--- src/rtl/multicycle_control_if.sv ---
// multicycle_control_if
//   Groups the instruction/memory handshake and datapath control lines of the
//   multi-cycle sequencer. Signal suffixes are from the sequencer's point of view.
//   master : the sequencer (reads opcode/ready, drives all control strobes)
//   slave  : the datapath/memory side (supplies opcode/ready, consumes controls)
//   opcode_i      [6:0] instruction[6:0] from IR
//   mem_ready_i         memory port done for the current FETCH/MEM access
//   pc_write_o          PC update strobe
//   ir_write_o          IR load strobe
//   reg_write_o         register file write enable
//   alu_op_o      [2:0] ALU class
//   alu_src_o           1 = immediate as ALU operand 2
//   alu_data1_o         1 = PC as ALU operand 1
//   mem_write_o         data store request
//   mem_read_o          memory read request (fetch or load)
//   men_to_reg_o        1 = memory data to register file
//   branch_jump_o [1:0] next-PC select
//   illegal_o           sticky unknown-opcode flag
//   instr_done_o        one-cycle retire pulse
interface multicycle_control_if;
  logic [6:0] opcode_i;
  logic       mem_ready_i;
  logic       pc_write_o;
  logic       ir_write_o;
  logic       reg_write_o;
  logic [2:0] alu_op_o;
  logic       alu_src_o;
  logic       alu_data1_o;
  logic       mem_write_o;
  logic       mem_read_o;
  logic       men_to_reg_o;
  logic [1:0] branch_jump_o;
  logic       illegal_o;
  logic       instr_done_o;

  modport master (
    input  opcode_i, mem_ready_i,
    output pc_write_o, ir_write_o, reg_write_o, alu_op_o, alu_src_o,
           alu_data1_o, mem_write_o, mem_read_o, men_to_reg_o,
           branch_jump_o, illegal_o, instr_done_o
  );

  modport slave (
    output opcode_i, mem_ready_i,
    input  pc_write_o, ir_write_o, reg_write_o, alu_op_o, alu_src_o,
           alu_data1_o, mem_write_o, mem_read_o, men_to_reg_o,
           branch_jump_o, illegal_o, instr_done_o
  );
endinterface

--- src/rtl/multicycle_control.sv ---
// multicycle_control
//   Multi-cycle sequencer for the RV32I core. Steps each instruction through
//   FETCH, DECODE, EXECUTE, MEM and WB, issuing datapath controls plus PC, IR
//   and memory handshake strobes. Unknown opcodes park the FSM in TRAP.
//   clk_i : clock, all state changes on the rising edge
//   rst_i : synchronous active-high reset
//   bus   : multicycle_control_if.master (opcode/ready in, controls out)
module multicycle_control (
  input logic                 clk_i,
  input logic                 rst_i,
  multicycle_control_if.master bus
);

  localparam logic [2:0] ST_FETCH   = 3'd0;
  localparam logic [2:0] ST_DECODE  = 3'd1;
  localparam logic [2:0] ST_EXECUTE = 3'd2;
  localparam logic [2:0] ST_MEM     = 3'd3;
  localparam logic [2:0] ST_WB      = 3'd4;
  localparam logic [2:0] ST_TRAP    = 3'd5;

  localparam logic [6:0] OP_R     = 7'b0110011;
  localparam logic [6:0] OP_I     = 7'b0010011;
  localparam logic [6:0] OP_L     = 7'b0000011;
  localparam logic [6:0] OP_S     = 7'b0100011;
  localparam logic [6:0] OP_B     = 7'b1100011;
  localparam logic [6:0] OP_LUI   = 7'b0110111;
  localparam logic [6:0] OP_AUIPC = 7'b0010111;
  localparam logic [6:0] OP_JAL   = 7'b1101111;
  localparam logic [6:0] OP_JALR  = 7'b1100111;

  logic [2:0] state_q, state_d;
  logic [6:0] opcode_q, opcode_d;
  logic       illegal_q, illegal_d;

  logic       opcode_legal;
  logic       is_load, is_store, is_branch;
  logic [2:0] dec_alu_op;
  logic       dec_alu_src, dec_alu_data1;
  logic [1:0] dec_branch_jump;

  logic       pc_write_c, ir_write_c, reg_write_c, mem_write_c, mem_read_c;
  logic       men_to_reg_c, show_dec;

  // Legality is judged on the live IR opcode, since DECODE picks the next state
  // in the same cycle the opcode is latched.
  always_comb begin
    opcode_legal = 1'b0;
    case (bus.opcode_i)
      OP_R, OP_I, OP_L, OP_S, OP_B, OP_LUI, OP_AUIPC, OP_JAL, OP_JALR:
        opcode_legal = 1'b1;
      default: opcode_legal = 1'b0;
    endcase
  end

  // Datapath controls come only from the latched opcode so the IR may change
  // after DECODE without disturbing EXECUTE/MEM/WB.
  always_comb begin
    dec_alu_op      = 3'b000;
    dec_alu_src     = 1'b0;
    dec_alu_data1   = 1'b0;
    dec_branch_jump = 2'b00;
    case (opcode_q)
      OP_R:     dec_alu_op = 3'b010;
      OP_I:     begin dec_alu_op = 3'b011; dec_alu_src = 1'b1; end
      OP_L,
      OP_S:     begin dec_alu_op = 3'b000; dec_alu_src = 1'b1; end
      OP_B:     begin dec_alu_op = 3'b001; dec_branch_jump = 2'b01; end
      OP_LUI:   begin dec_alu_op = 3'b100; dec_alu_src = 1'b1; end
      OP_AUIPC: begin dec_alu_op = 3'b101; dec_alu_src = 1'b1; dec_alu_data1 = 1'b1; end
      OP_JAL:   begin
        dec_alu_op = 3'b110; dec_alu_src = 1'b1; dec_alu_data1 = 1'b1; dec_branch_jump = 2'b10;
      end
      OP_JALR:  begin dec_alu_op = 3'b110; dec_alu_src = 1'b1; dec_branch_jump = 2'b11; end
      default:  dec_alu_op = 3'b000;
    endcase
  end

  assign is_load   = (opcode_q == OP_L);
  assign is_store  = (opcode_q == OP_S);
  assign is_branch = (opcode_q == OP_B);

  // Next-state and strobe generation. Memory requests in FETCH/MEM simply
  // hold until mem_ready_i, so the request level never changes mid-access.
  always_comb begin
    state_d      = state_q;
    opcode_d     = opcode_q;
    illegal_d    = illegal_q;
    pc_write_c   = 1'b0;
    ir_write_c   = 1'b0;
    reg_write_c  = 1'b0;
    mem_write_c  = 1'b0;
    mem_read_c   = 1'b0;
    men_to_reg_c = 1'b0;
    show_dec     = 1'b0;
    case (state_q)
      ST_FETCH: begin
        mem_read_c = 1'b1;
        if (bus.mem_ready_i) begin
          ir_write_c = 1'b1;
          state_d    = ST_DECODE;
        end
      end
      ST_DECODE: begin
        opcode_d = bus.opcode_i;
        if (opcode_legal) begin
          state_d = ST_EXECUTE;
        end else begin
          state_d   = ST_TRAP;
          illegal_d = 1'b1;
        end
      end
      ST_EXECUTE: begin
        show_dec = 1'b1;
        if (is_load || is_store) begin
          state_d = ST_MEM;
        end else if (is_branch) begin
          pc_write_c = 1'b1;
          state_d    = ST_FETCH;
        end else begin
          state_d = ST_WB;
        end
      end
      ST_MEM: begin
        show_dec    = 1'b1;
        mem_read_c  = is_load;
        mem_write_c = is_store;
        if (bus.mem_ready_i) begin
          if (is_store) begin
            pc_write_c = 1'b1;
            state_d    = ST_FETCH;
          end else begin
            state_d = ST_WB;
          end
        end
      end
      ST_WB: begin
        show_dec     = 1'b1;
        reg_write_c  = 1'b1;
        pc_write_c   = 1'b1;
        men_to_reg_c = is_load;
        state_d      = ST_FETCH;
      end
      ST_TRAP: state_d = ST_TRAP;
      default: state_d = ST_FETCH;
    endcase
  end

  // Everything is forced low while reset is held, including the sticky flag,
  // so no strobe can escape during a mid-operation reset.
  assign bus.pc_write_o    = pc_write_c   & ~rst_i;
  assign bus.instr_done_o  = pc_write_c   & ~rst_i;
  assign bus.ir_write_o    = ir_write_c   & ~rst_i;
  assign bus.reg_write_o   = reg_write_c  & ~rst_i;
  assign bus.mem_write_o   = mem_write_c  & ~rst_i;
  assign bus.mem_read_o    = mem_read_c   & ~rst_i;
  assign bus.men_to_reg_o  = men_to_reg_c & ~rst_i;
  assign bus.illegal_o     = illegal_q    & ~rst_i;
  assign bus.alu_op_o      = (show_dec && !rst_i) ? dec_alu_op      : 3'b000;
  assign bus.alu_src_o     = (show_dec && !rst_i) ? dec_alu_src     : 1'b0;
  assign bus.alu_data1_o   = (show_dec && !rst_i) ? dec_alu_data1   : 1'b0;
  assign bus.branch_jump_o = (show_dec && !rst_i) ? dec_branch_jump : 2'b00;

  always_ff @(posedge clk_i) begin
    if (rst_i) begin
      state_q   <= ST_FETCH;
      opcode_q  <= 7'd0;
      illegal_q <= 1'b0;
    end else begin
      state_q   <= state_d;
      opcode_q  <= opcode_d;
      illegal_q <= illegal_d;
    end
  end

endmodule

--- src/flat_wrapper.sv ---
// flat-port wrapper written by rule: the top's interface ports become plain ports
module multicycle_control_flat 
  (clk_i, rst_i, bus_opcode_i, bus_mem_ready_i, bus_pc_write_o, bus_ir_write_o, bus_reg_write_o, bus_alu_op_o, bus_alu_src_o, bus_alu_data1_o, bus_mem_write_o, bus_mem_read_o, bus_men_to_reg_o, bus_branch_jump_o, bus_illegal_o, bus_instr_done_o);
  multicycle_control_if bus_i ();
  input logic clk_i;
  input logic rst_i;
  input wire logic [$bits(bus_i.opcode_i)-1:0] bus_opcode_i;
  input wire logic [$bits(bus_i.mem_ready_i)-1:0] bus_mem_ready_i;
  output wire logic [$bits(bus_i.pc_write_o)-1:0] bus_pc_write_o;
  output wire logic [$bits(bus_i.ir_write_o)-1:0] bus_ir_write_o;
  output wire logic [$bits(bus_i.reg_write_o)-1:0] bus_reg_write_o;
  output wire logic [$bits(bus_i.alu_op_o)-1:0] bus_alu_op_o;
  output wire logic [$bits(bus_i.alu_src_o)-1:0] bus_alu_src_o;
  output wire logic [$bits(bus_i.alu_data1_o)-1:0] bus_alu_data1_o;
  output wire logic [$bits(bus_i.mem_write_o)-1:0] bus_mem_write_o;
  output wire logic [$bits(bus_i.mem_read_o)-1:0] bus_mem_read_o;
  output wire logic [$bits(bus_i.men_to_reg_o)-1:0] bus_men_to_reg_o;
  output wire logic [$bits(bus_i.branch_jump_o)-1:0] bus_branch_jump_o;
  output wire logic [$bits(bus_i.illegal_o)-1:0] bus_illegal_o;
  output wire logic [$bits(bus_i.instr_done_o)-1:0] bus_instr_done_o;
  assign bus_i.opcode_i = bus_opcode_i;
  assign bus_i.mem_ready_i = bus_mem_ready_i;
  assign bus_pc_write_o = bus_i.pc_write_o;
  assign bus_ir_write_o = bus_i.ir_write_o;
  assign bus_reg_write_o = bus_i.reg_write_o;
  assign bus_alu_op_o = bus_i.alu_op_o;
  assign bus_alu_src_o = bus_i.alu_src_o;
  assign bus_alu_data1_o = bus_i.alu_data1_o;
  assign bus_mem_write_o = bus_i.mem_write_o;
  assign bus_mem_read_o = bus_i.mem_read_o;
  assign bus_men_to_reg_o = bus_i.men_to_reg_o;
  assign bus_branch_jump_o = bus_i.branch_jump_o;
  assign bus_illegal_o = bus_i.illegal_o;
  assign bus_instr_done_o = bus_i.instr_done_o;
  multicycle_control u_core (.clk_i(clk_i), .rst_i(rst_i), .bus(bus_i));
endmodule
--- config.mk ---
export PLATFORM = asap7
export DESIGN_NAME = multicycle_control_flat
export DESIGN_NICKNAME = d
export VERILOG_FILES = /design/src/rtl/multicycle_control_if.sv /design/src/rtl/multicycle_control.sv /design/src/flat_wrapper.sv
export SDC_FILE = /design/constraint.sdc
export NUM_CORES = 1
export LEC_CHECK = 0
export BUFFER_PORTS_ARGS = -buffer_cell BUFx2_ASAP7_75t_R
export CORE_MARGIN = 1.2
export CORE_UTILIZATION = 47
export CORNER = BC
export CTS_CLUSTER_SIZE = 24
export DETAILED_ROUTE_END_ITERATION = 10
export PLACE_DENSITY = 0.76
export SLEW_MARGIN = 20
export SYNTH_ARGS = -nofsm -noshare
export SYNTH_HDL_FRONTEND = slang
export SYNTH_SLANG_ARGS = --single-unit
--- constraint.sdc ---
# times in ps, capacitances in fF
create_clock -name clk_i -period 170 [get_ports clk_i]
set_clock_uncertainty 10 [all_clocks]
set_input_delay 17 -clock clk_i [delete_from_list [all_inputs] [get_ports clk_i]]
set_output_delay 17 -clock clk_i [all_outputs]
set_load 3 [all_outputs]
# ---- After elaboration in Yosys (flattened, before gate mapping)
# Index checks and enable logic that the tools add are counted.
dict set report op_classes {
  add_sub_neg 0
  mul 0
  div_mod_pow 0
  n_lt_le_gt_ge 0
  eq_ne 25
  n_shift 0
  muxes 28
  n_bitwise 9
  reduce_logical 11
}
# cell count
set ops {}
lappend ops {{== test 7 x 6 -> 1 bit, second input constant} 6}
lappend ops {{== test 7 bit, second input constant} 6}
lappend ops {{== test 7 x 5 -> 1 bit, second input constant} 4}
lappend ops {{two-way mux 3 bit} 7}
lappend ops {{one-hot mux 3 bit (6 select lines)} 1}
lappend ops {{two-way mux 1 bit} 15}
lappend ops {{one-hot mux 3 bit (5 select lines)} 1}
lappend ops {{== test 7 x 2 -> 1 bit, second input constant} 2}
lappend ops {{OR reduction 9 bit} 1}
lappend ops {{bitwise AND 1 bit} 7}
lappend ops {{OR reduction 7 bit} 1}
lappend ops {{== test 3 x 2 -> 1 bit, second input constant} 2}
lappend ops {{== test 3 bit, second input constant} 2}
lappend ops {{one-hot mux 2 bit (3 select lines)} 1}
lappend ops {{!= test 2 bit, second input constant} 2}
lappend ops {{AND reduction 2 bit} 2}
lappend ops {{OR reduction 2 bit} 2}
lappend ops {{== test 3 x 1 -> 1 bit, second input constant} 1}
lappend ops {{logical NOT 3 bit} 1}
lappend ops {{one-hot mux 1 bit (3 select lines)} 1}
lappend ops {{OR reduction 3 bit} 1}
lappend ops {{two-way mux 2 bit} 1}
lappend ops {{NOT 1 bit} 2}
lappend ops {{one-hot mux 1 bit (2 select lines)} 1}
lappend ops {{3 further kinds} 3}
dict set report totals {
  register_bits 11
  latchBits 0
  mem_bits_rw 0
  romBits 0
  input_bits 10
  output_inout_bits 15
  elab_cells 76
  mem_count 0
}

# ---- Depth between registers and ports, before layout
# Gate-level depths: netlist of run 1.
dict set report logic_depth {
  depth_word 5
  mapped_depth 6
  mapped_depth_nobuf 5
}

# ---- Least setup slack after synthesis of run 1
# Ideal clock, no wire load.
dict set report synth_path {
  kind {register to output}
  start {reg u_core.opcode_q[1]}
  end {out bus_pc_write_o}
  arrival_time_ps 178.8
  required_time_ps 143.0
  slack_ps -35.8
  stages_incl_launch_ff 7
  cell_sequence {DFFHQNx1 -> NOR2x2 -> AND5x1 -> INVx2 -> OR5x1 -> AOI21x1 -> BUFx2}
}
dict set report synth_between {
  elab_chain_len 5
  elab_cells_between_ends 10
}
# element line
set synth_rtl {}
lappend synth_rtl {{start, declared} multicycle_control.sv:32} ;# logic [6:0] opcode_q, opcode_d;
lappend synth_rtl {{start signal, assigned} multicycle_control.sv:170} ;# opcode_q <= opcode_d;
lappend synth_rtl {{== test 7 x 6 -> 1 bit, or another cell as far along} multicycle_control.sv:79} ;# assign is_store = (opcode_q == OP_S);
lappend synth_rtl {{two-way mux 1 bit, or another cell as far along} multicycle_control.sv:128} ;# if (is_store) begin
lappend synth_rtl {{two-way mux 1 bit (on tied branches)} {multicycle_control.sv:127, multicycle_control.sv:114}}
lappend synth_rtl {{one-hot mux 1 bit (3 select lines) (*)} multicycle_control.sv:95} ;# case (state_q)
lappend synth_rtl {{bitwise AND 1 bit (*)} -}
lappend synth_rtl {{end, declared} flat_wrapper.sv:9} ;# output wire logic [$bits(bus_i.pc_write_o)-1:0] bus_pc_write_o;
# Mark *: on every way between the ends. The rest lies on a longest branch, timed or not.

# ---- Worst setup path in the final report of run 1
dict set report layout_path {
  start {reg u_core.opcode_q[0]}
  end {out bus_pc_write_o}
}
dict set report layout_between {
  elab_chain_len 5
  elab_cells_between_ends 10
}
# element line
set layout_rtl {}
lappend layout_rtl {{== test 7 x 6 -> 1 bit, or another cell as far along} multicycle_control.sv:79}
lappend layout_rtl {{two-way mux 1 bit, or another cell as far along} multicycle_control.sv:128}
lappend layout_rtl {{two-way mux 1 bit (on tied branches)} {multicycle_control.sv:127, multicycle_control.sv:114}}
lappend layout_rtl {{one-hot mux 1 bit (3 select lines) (*)} multicycle_control.sv:95}
lappend layout_rtl {{bitwise AND 1 bit (*)} multicycle_control.sv:150} ;# assign bus.pc_write_o = pc_write_c & ~rst_i;
# Marked as above.

==> results of run 1 <==
==> routing by layer <==
| metal | GRT usage (%) | routed length [um] | vias to the layer above |
|---|---|---|---|
| M2 | 14.5 | 112 | 625 |
| M6 | 0 | 0 | 0 |
| M5 | 2.87 | 14 | 0 |
| M4 | 1.44 | 22 | 14 |
| M3 | 11.7 | 133 | 71 |
| M7 | 0 | 0 | - |
| M1 | - | - | 492 |
==> synthesized netlist by cell type, drive strengths merged <==
master | instances | area share, %
OAI21 | 1 | 0.95
OR3 | 3 | 2.3
AND2 | 5 | 3.6
AOI21 | 4 | 3.8
NAND3 | 1 | 1.3
MAJ | 1 | 1.1
INV | 15 | 5.8
OA211 | 13 | 12
AND5 | 2 | 1.9
NAND2 | 11 | 8.3
OR5 | 2 | 1.9
AND3 | 7 | 5.0
AO21 | 3 | 2.1
AOI22 | 1 | 1.2
AO222 | 1 | 1.4
NOR2 | 6 | 4.7
OA21 | 4 | 3.3
AOI211 | 2 | 2.8
AND4 | 2 | 1.8
BUF | 7 | 4.7
OR2 | 1 | 0.71
OR4 | 2 | 1.8
OAI22 | 1 | 1.2
DFFHQN | 11 | 26
==> through the flow <==
| step | hold slack (ps) | instance area (um^2) | worst slack (ps) |
|---|---|---|---|
| 6_report | 1.74 | 19.7 | -43.7 |
| 5_1_grt | 1.05 | 19.7 | -49.7 |
| 4_1_cts | 1.55 | 19.1 | -45.6 |
| 3_5_place_dp | 27.3 | 16.8 | -14.5 |
| 3_3_place_gp | 26.7 | 16.8 | -11.1 |
| 2_1_floorplan | 18.1 | 12.6 | -23.6 |
==> critical path: stages, from the launching register on <==
cell and delay [ps]:
DFFHQNx1 45, NOR2x2 17, AND5x2 30, INVx2 6, OR5x1 29, AOI21x1 12
BUFx3 18
==> power breakdown <==
part,total (uW),internal [uW],switching [uW]
clock network,64.0,31.2,32.8
registers,127,116,11.3
logic,151,83.2,67.9
total,342,230,112
==> path summary, 6_finish.rpt <==
kind                                     end  cells after the start
max                           bus_pc_write_o                      6
min          u_core.opcode_q[4]$_SDFFE_PP0P_                      2
max reg2reg  u_core.opcode_q[0]$_SDFFE_PP0P_                      7
min reg2reg    u_core.illegal_q$_SDFFE_PP0P_                      2
==> placed cells by master, fill, tap and decap left out <==
cell / instances
BUFx3: 29
AOI22x1: 1
AND5x2: 1
OR5x1: 2
OA211x2: 13
AND3x1: 7
AO21x1: 3
INVx2: 5
NOR2x2: 2
INVx3: 1
INVx1: 9
DFFHQNx1: 9
NOR2x1: 4
BUFx6f: 16
AND2x4: 1
NAND2x2: 2
OA21x2: 4
OR2x2: 1
AOI211x1: 2
NAND3x2: 1
AND4x2: 1
OR3x2: 1
BUFx2: 20
AOI21x1: 4
AND4x1: 1
AND2x2: 4
OAI22x1: 1
OAI21x1: 1
AO222x2: 1
NAND2x1: 9
OR4x2: 1
MAJx2: 1
OR3x1: 2
AND5x1: 1
DFFHQNx2: 2
OR4x1: 1
==> area by class of cell <==
| cell class | instances | area, um^2 |
|---|---|---|
| multi-input combinational | 73 | 8.28 |
| timing repair buffer | 61 | 6.04 |
| fill | 119 | 4.75 |
| sequential | 11 | 3.24 |
| tap | 36 | 1.05 |
| inverter | 15 | 0.758 |
| clock buffer | 4 | 0.292 |
==> repair_timing <==
item	CTS	global route
setup buffers	7	1
pin swaps	15	7
hold buffers	6	0
cloned	0	1
endpoints found under the setup margin	14	23
hold endpoints to repair	8	0
gates resized for setup	28	9
==> registers in the layout (all words and copies together) (netlist names) <==
| register | flops |
|---|---|
| u_core.opcode_q | 7 |
| u_core.state_q | 3 |
| u_core.illegal_q | 1 |
==> cells by family after synthesis <==
logic type               share of synthesized area (%)
AND/OR/NAND/NOR                                   33.2
AO/OA/AOI/OAI                                     29.1
buffers and inverters                             10.5
flip-flops                                        26.1
adder cells (fa/ha/maj)                           1.07
==> flow_summary.toml, run 1 <==
[worst_setup_path]
cp-start-kind = "flip-flop"
critical_path.startpoint = "u_core.opcode_q[0]$_SDFFE_PP0P_"
cp-end-kind = "output port"
cp_data_arrival_time_ps = 187
crit_type = "flip-flop to output port"
crit_required_ps = 143
r2r_start = "u_core.state_q[1]$_SDFFE_PP0P_"
rrSetupSlack_ps = -16
cp_max_fo = 5

[detailed_routing]
drc = 0
vias_per_cell = 6.01
drtPass1Iterations = 2
postRouteAntennaNets = 0
wirelength_um = 283
avgRoutedWirePerCell_um = 1.42
vias = 1202
drt_iter0_markers = 24

[layout]
instances_no_fill = 200
final_util_pct = 80.5
fin_nets = 175
area_delta_synth_final_pct = 59.7
diodes = 0
final_layout_size_suffix_gt1_share_pct = 65.2

[sta]
rsz0062_at_grt = "true"
finalCritPeriodShare_pct = 126
relSlewSlack_pct = 88.5
setup-violations-final = 22
layout_min_cycle_time_ps = 214
fmax_mhz = 4680
setup_ws_ps = -43.7
slew_violations = 0
fin_setup_tns_ps = -581
tightestPinTransition_ps = 36.7
hold_viol_final = 0

[placed_design]
dp.cells = 181
globalplace.congestion = 0.484
hpwl_um = 220
port_buffers = 24

[global_route]
grt_pass1_vias = 1150
grt_overflow = 0
grt_usage_pct = 6.26
grt_pass1_wl_um = 477
grt_max_degree = 11

[floorplanning]
ioPinCount = 25
dieArea_um2 = 56.5
num_rows = 18
start_util_pct = 50.4
die_y_um = 7.52
core_um2 = 24.4
die_w_um = 7.52

[power_and_ir_drop]
peakVddDrop_mv = 6.62
leakage_uw = 0.0151
power_uw = 342
powerDensity_nw_per_um2 = 17400

[cts]
cts_buffers = 3
tritoncts = "built"
ctsRootBufferMaster = "BUFx2"
cts.path.max_buffers = 2
htreeDepth = 1
cts_num_sinks = 11
clock_latency_ps = 30
clk_pin_slew_ps = 15

[worst_hold_path]
hp-class = "primary input to flip-flop"
worstHoldStart = "bus_opcode_i[4]"

[logic_synthesis]
synth_seq_cells = 11
synth.distinct_cells = 33
postSynthAreaPerCell_um2 = 0.116
syn_nets = 116
yosys_warnings = 1
synth_cells = 106
yosysSeqAreaShare_pct = 26.1
syn-cell-area_um2 = 12.3

[run_status]
violations = "setup timing"
run_status = "complete, but fails checks"

[flow_run]
maxCapViolations = 0
Note: power is estimated with default switching activity, not from simulation.
==> run 2: changes to the inputs <==
--- a/config.mk
+++ b/config.mk
@@ -7,12 +7,14 @@
 export LEC_CHECK = 0
 export BUFFER_PORTS_ARGS = -buffer_cell BUFx2_ASAP7_75t_R
 export CORE_MARGIN = 1.2
-export CORE_UTILIZATION = 47
+export CORE_UTILIZATION = 40
 export CORNER = BC
 export CTS_CLUSTER_SIZE = 24
 export DETAILED_ROUTE_END_ITERATION = 10
-export PLACE_DENSITY = 0.76
+export MAX_ROUTING_LAYER = M5
+export PLACE_DENSITY = 0.67
 export SLEW_MARGIN = 20
 export SYNTH_ARGS = -nofsm -noshare
 export SYNTH_HDL_FRONTEND = slang
 export SYNTH_SLANG_ARGS = --single-unit
+export TNS_END_PERCENT = 5
==> run 2 against run 1 <==
Net effect: the flow still finishes with violations (setup timing); wire length fell by 5.7%; critical path type unchanged; register-to-register slack improved by 12 ps; clock power is essentially flat; critical path depth did not move; worst hold slack improved by 4.5 ps; cell area down 5.4%; final cell count rose by 0.50%; setup slack improved by 1.8 ps; die area rose by 12%; first-iteration DRC count up 67%.
==> flow_summary.toml, run 2 (synthesis results as in run 1) <==
[detailed_routing]
drtPass1Iterations = 2
avgRoutedWirePerCell_um = 1.33
drt_iter0_markers = 40
m3_length_um = 123
postRouteAntennaNets = 0
vias = 1162
dr_wl_m4_um = 28
drt-m2-wl_um = 104
vias_per_cell = 5.78
wirelength_um = 267
drc = 0

[cts]
clk_pin_slew_ps = 15
htreeDepth = 1
cts_buffers = 3
tritoncts = "built"
cts_num_sinks = 11
cts.path.max_buffers = 2
clock_latency_ps = 30
ctsRootBufferMaster = "BUFx2"

[sta]
rsz0062_at_grt = "true"
finalCritPeriodShare_pct = 125
timing.hold.ws_ps = 6.26
setup-violations-final = 15
layout_min_cycle_time_ps = 212
hold_viol_final = 0
fmax_mhz = 4720
relSlewSlack_pct = 88.8
setup_ws_ps = -41.9
slew_violations = 0
tightestPinTransition_ps = 35.7

[global_route]
grt_pass1_vias = 1083
grt_usage_pct = 7.03
grt_max_degree = 10
grt_pass1_wl_um = 442
grt_overflow = 0

[floorplanning]
core_um2 = 28.0
die_y_um = 7.95
num_rows = 19
dieArea_um2 = 63.1
die_w_um = 7.95
ioPinCount = 25
start_util_pct = 44.0

[power_and_ir_drop]
power_uw = 332
leakage_uw = 0.0133
powerDensity_nw_per_um2 = 17900
peakVddDrop_mv = 8.49

[layout]
area_delta_synth_final_pct = 51.1
regMostFlops = "u_core.opcode_q"
diodes = 0
final_common_cell = "BUFx3"
multi_input_area_um2 = 7.98
reg_top3 = "u_core.opcode_q: 7 flops, u_core.state_q: 3 flops, u_core.illegal_q: 1 flops"
largest_reg_flops = 7
layout_common_cells = "BUFx3, BUFx2, OA211x2"
final_util_pct = 66.4
fin_nets = 174
final_layout_size_suffix_gt1_share_pct = 60.1
n_fill_cell = 167
ff_latch_area_um2 = 3.21

[worst_setup_path]
crit_type = "flip-flop to output port"
cp_data_arrival_time_ps = 185
rrSetupSlack_ps = -4
reg2reg_depth = 7
r2r_start = "u_core.opcode_q[1]$_SDFFE_PP0P_"
crit_required_ps = 143
timing.rr.end = "u_core.state_q[0]$_SDFFE_PP0P_"
cp-end-kind = "output port"
critical_path.startpoint = "u_core.opcode_q[4]$_SDFFE_PP0P_"
cp_max_fo = 3
cp-start-kind = "flip-flop"

[run_status]
violations = "setup timing"
run_status = "complete, but fails checks"

[placed_design]
port_buffers = 24
hpwl_um = 222
post-place-ws_ps = -17.5
globalplace.congestion = 0.509

[flow_run]
maxCapViolations = 0

[worst_hold_path]
worstHoldStart = "rst_i"
hp-class = "primary input to flip-flop"
holdPathEnd = "u_core.state_q[0]$_SDFFE_PP0P_"
min_path_cells = 3
-- run 2: cell count changes in the layout (fill, tap and decap cells not counted), moves of 2 or more --
cell / previous run / this run
BUFx2: 20 / 23
INVx1: 9 / 12
BUFx3: 29 / 35
DFFHQNx2: 2 / 0
BUFx6f: 16 / 5
DFFHQNx1: 9 / 11
INVx2: 5 / 2
-- run 2: cell type report --
class / instances / share of cell area, %
sequential: 11 / 17.3
tap: 38 / 5.96
multi-input combinational: 73 / 42.9
clock buffer: 4 / 1.57
inverter: 15 / 3.84
timing repair buffer: 60 / 28.5
-- run 2: report_power, final --
part / leakage, uW / total, uW / switching [uW] / internal [uW]
Clock: 0.000174 / 64.1 / 32.9 / 31.2
Sequential: 0.00178 / 126 / 10.6 / 115
Combinational: 0.0113 / 142 / 64.2 / 78.3
Total: 0.0133 / 332 / 108 / 225
-- run 2: critical path, stage by stage (launching register included) --
cell and delay [ps]:
DFFHQNx1 47, INVx2 7, OR3x1 22, OR4x2 36
NAND2x2 12, OA21x2 17, BUFx6f 12
-- run 2: how the worst max path moves through the flow --
stage | endpoint
after CTS | bus_alu_op_o[1]
after detailed placement | bus_alu_src_o
after global placement | bus_alu_src_o
final | bus_alu_src_o
after floorplan | bus_pc_write_o
after global routing | bus_pc_write_o
-- run 2: metal layers --
| metal | track usage [%] | vias up | part of all wire [%] |
|---|---|---|---|
| M1 | - | 491 | - |
| M2 | 12.1 | 587 | 39 |
| M3 | 10.5 | 67 | 46 |
| M4 | 1.83 | 17 | 10 |
| M5 | 1.88 | 0 | 3.7 |
| M6 | - | 0 | 0 |
| M7 | - | - | 0 |
-- run 2: timing repair --
action | in CTS | in global routing
gates resized for setup | 16 | 0
gates cloned | 0 | 0
pin swaps | 12 | 2
setup endpoints to repair | 15 | 15
endpoints found under the hold margin | 9 | 0
hold buffers | 7 | 0
setup buffers | 4 | 0
-- run 2: metrics by stage --
| stage | std cells | cell area (um^2) | TNS [ps] |
|---|---|---|---|
| 3_3_place_gp | 186 | 17.1 | -109 |
| 6_report | 201 | 18.6 | -452 |
| 5_1_grt | 201 | 18.6 | -539 |
| 3_5_place_dp | 186 | 17.1 | -126 |
| 4_1_cts | 201 | 18.6 | -449 |
| 2_1_floorplan | 106 | 12.5 | -80.8 |
==> run 3: changes to the inputs <==
--- a/config.mk
+++ b/config.mk
@@ -7,12 +7,12 @@
 export LEC_CHECK = 0
 export BUFFER_PORTS_ARGS = -buffer_cell BUFx2_ASAP7_75t_R
 export CORE_MARGIN = 1.2
-export CORE_UTILIZATION = 40
+export CORE_UTILIZATION = 47
 export CORNER = BC
 export CTS_CLUSTER_SIZE = 24
 export DETAILED_ROUTE_END_ITERATION = 10
 export MAX_ROUTING_LAYER = M5
-export PLACE_DENSITY = 0.67
+export PLACE_DENSITY = 0.76
 export SLEW_MARGIN = 20
 export SYNTH_ARGS = -nofsm -noshare
 export SYNTH_HDL_FRONTEND = slang
==> run 3 against run 2 <==
Net effect: the flow still finishes with violations (setup timing); utilization up 10 points; sequential power about the same; clock power up 0.6%; global-route usage up 1.6 points; register-to-register slack worse by 7 ps; largest power group unchanged.
==> flow_summary.toml, run 3 (synthesis results as in run 1) <==
[worst_setup_path]
timing.rr.end = "u_core.state_q[0]$_SDFFE_PP0P_"
cp_data_arrival_time_ps = 188
crit_required_ps = 143
reg2reg_depth = 7
critical_path.startpoint = "u_core.opcode_q[4]$_SDFFE_PP0P_"
r2r_start = "u_core.opcode_q[4]$_SDFFE_PP0P_"
crit_type = "flip-flop to output port"
cp-start-kind = "flip-flop"
rrSetupSlack_ps = -11
cp_max_fo = 3
crit_end = "bus_pc_write_o"
cp-end-kind = "output port"

[worst_hold_path]
hp-class = "primary input to flip-flop"

[sta]
fin_setup_tns_ps = -493
rsz0062_at_grt = "true"
relSlewSlack_pct = 89.5
slew_violations = 0
timing.hold.ws_ps = 5.59
tightestPinTransition_ps = 33.7
setup_ws_ps = -44.6
setup-violations-final = 16
layout_min_cycle_time_ps = 215
hold_viol_final = 0
finalCritPeriodShare_pct = 126
fmax_mhz = 4660

[cts]
htreeDepth = 1
cts_buffers = 3
ctsRootBufferMaster = "BUFx2"
cts_num_sinks = 11
cts.path.max_buffers = 2
clk_pin_slew_ps = 16
clock_latency_ps = 29
tritoncts = "built"

[layout]
reg_top3 = "u_core.opcode_q: 7 flops, u_core.state_q: 3 flops, u_core.illegal_q: 1 flops"
layout_common_cells = "BUFx3, BUFx2, OA211x2"
area_delta_synth_final_pct = 52.0
diodes = 0
fin_nets = 173
final_layout_size_suffix_gt1_share_pct = 59.9
final_common_cell = "BUFx3"
largest_reg_flops = 7
regMostFlops = "u_core.opcode_q"

[floorplanning]
die_y_um = 7.52
core_um2 = 24.4
num_rows = 18
start_util_pct = 50.4
ioPinCount = 25
dieArea_um2 = 56.5
die_w_um = 7.52

[placed_design]
hpwl_um = 235
post-place-ws_ps = -16.9
globalplace.congestion = 0.505
port_buffers = 24

[detailed_routing]
drt_iter0_markers = 28
drt-m2-wl_um = 107
wirelength_um = 291
avgRoutedWirePerCell_um = 1.47
dr_wl_m4_um = 25
drc = 0
m3_length_um = 148
vias = 1185
vias_per_cell = 5.98
drtPass1Iterations = 2
postRouteAntennaNets = 0

[power_and_ir_drop]
leakage_uw = 0.0137
p_int_uw = 228
p_comb_share_pct = 43.4
p_seq_share_pct = 37.5
p_sw_uw = 110
powerDensity_nw_per_um2 = 18100
peakVddDrop_mv = 6.06
p_clk_share_pct = 19.1
switching_share_pct = 32.6

[global_route]
grt_pass1_vias = 1142
grt_max_degree = 10
grt_pass1_wl_um = 503
grt_usage_pct = 8.62
grt_overflow = 0

[run_status]
run_status = "complete, but fails checks"
violations = "setup timing"

[flow_run]
maxCapViolations = 0
run 3: cell count changes in the layout (fill, tap and decap cells not counted):
cell and delta:
BUFx3 -5, BUFx6f +5, BUFx4f -1
run 3: final cells by class:
class                           instances  area, um^2
Inverter                               15       0.714
Timing Repair Buffer                   59        5.47
Tap cell                               36        1.05
Clock buffer                            4       0.292
Multi-Input combinational cell         73        7.98
Fill cell                             126        5.70
Sequential cell                        11        3.21
run 3: critical path, cell delays in order (launching register included):
cell and delay, ps:
DFFHQNx1 47, BUFx3 17, AND5x2 31, INVx2 6, OR5x1 28, AOI21x1 11
BUFx3 17
run 3: worst min path at each step:
stage / start / end / slack [ps] / depth (start not counted)
5_1_grt: rst_i / u_core.state_q[2]$_SDFFE_PP0P_ / 6 / 3
3_5_place_dp: rst_i / u_core.state_q[2]$_SDFFE_PP0P_ / 27 / 2
3_3_place_gp: rst_i / u_core.state_q[0]$_SDFFE_PP0P_ / 27 / 2
6_report: rst_i / u_core.state_q[2]$_SDFFE_PP0P_ / 6 / 3
4_1_cts: rst_i / u_core.state_q[2]$_SDFFE_PP0P_ / 5 / 3
2_1_floorplan: bus_opcode_i[0] / u_core.opcode_q[0]$_SDFFE_PP0P_ / 18 / 1
run 3: layer usage:
metal	part of all wire, %	track usage, %	vias to the layer above
M7	0	-	-
M6	0	-	0
M5	3.1	1.99	0
M4	8.6	2.44	14
M3	51	13.8	59
M2	37	13.8	623
M1	-	-	489
run 3: power by group through the flow:
stage | combinational, uW | clock, uW | sequential [uW]
floorplan | 83.5 | 0 | 133
global placement | 132 | 0 | 130
detailed placement | 134 | 0 | 130
CTS | 144 | 65.1 | 127
global route | 153 | 69.5 | 127
finish | 147 | 64.5 | 127
run 3: repair_timing:
item / in CTS / in global routing
setup buffers: 2 / 1
hold endpoints to repair: 9 / 0
pin swaps: 11 / 3
resized for setup: 17 / 3
setup endpoints to repair: 14 / 16
gates cloned: 0 / 0
hold buffers: 7 / 0
run 3: stage by stage:
stage	cell area, um^2	utilization [%]	total power (uW)	std cells
2_1_floorplan	12.5	-	216	106
3_3_place_gp	17.1	69.9	262	184
3_5_place_dp	17.1	69.9	264	184
4_1_cts	18.5	75.7	336	197
5_1_grt	18.7	76.6	350	198
6_report	18.7	76.6	338	198
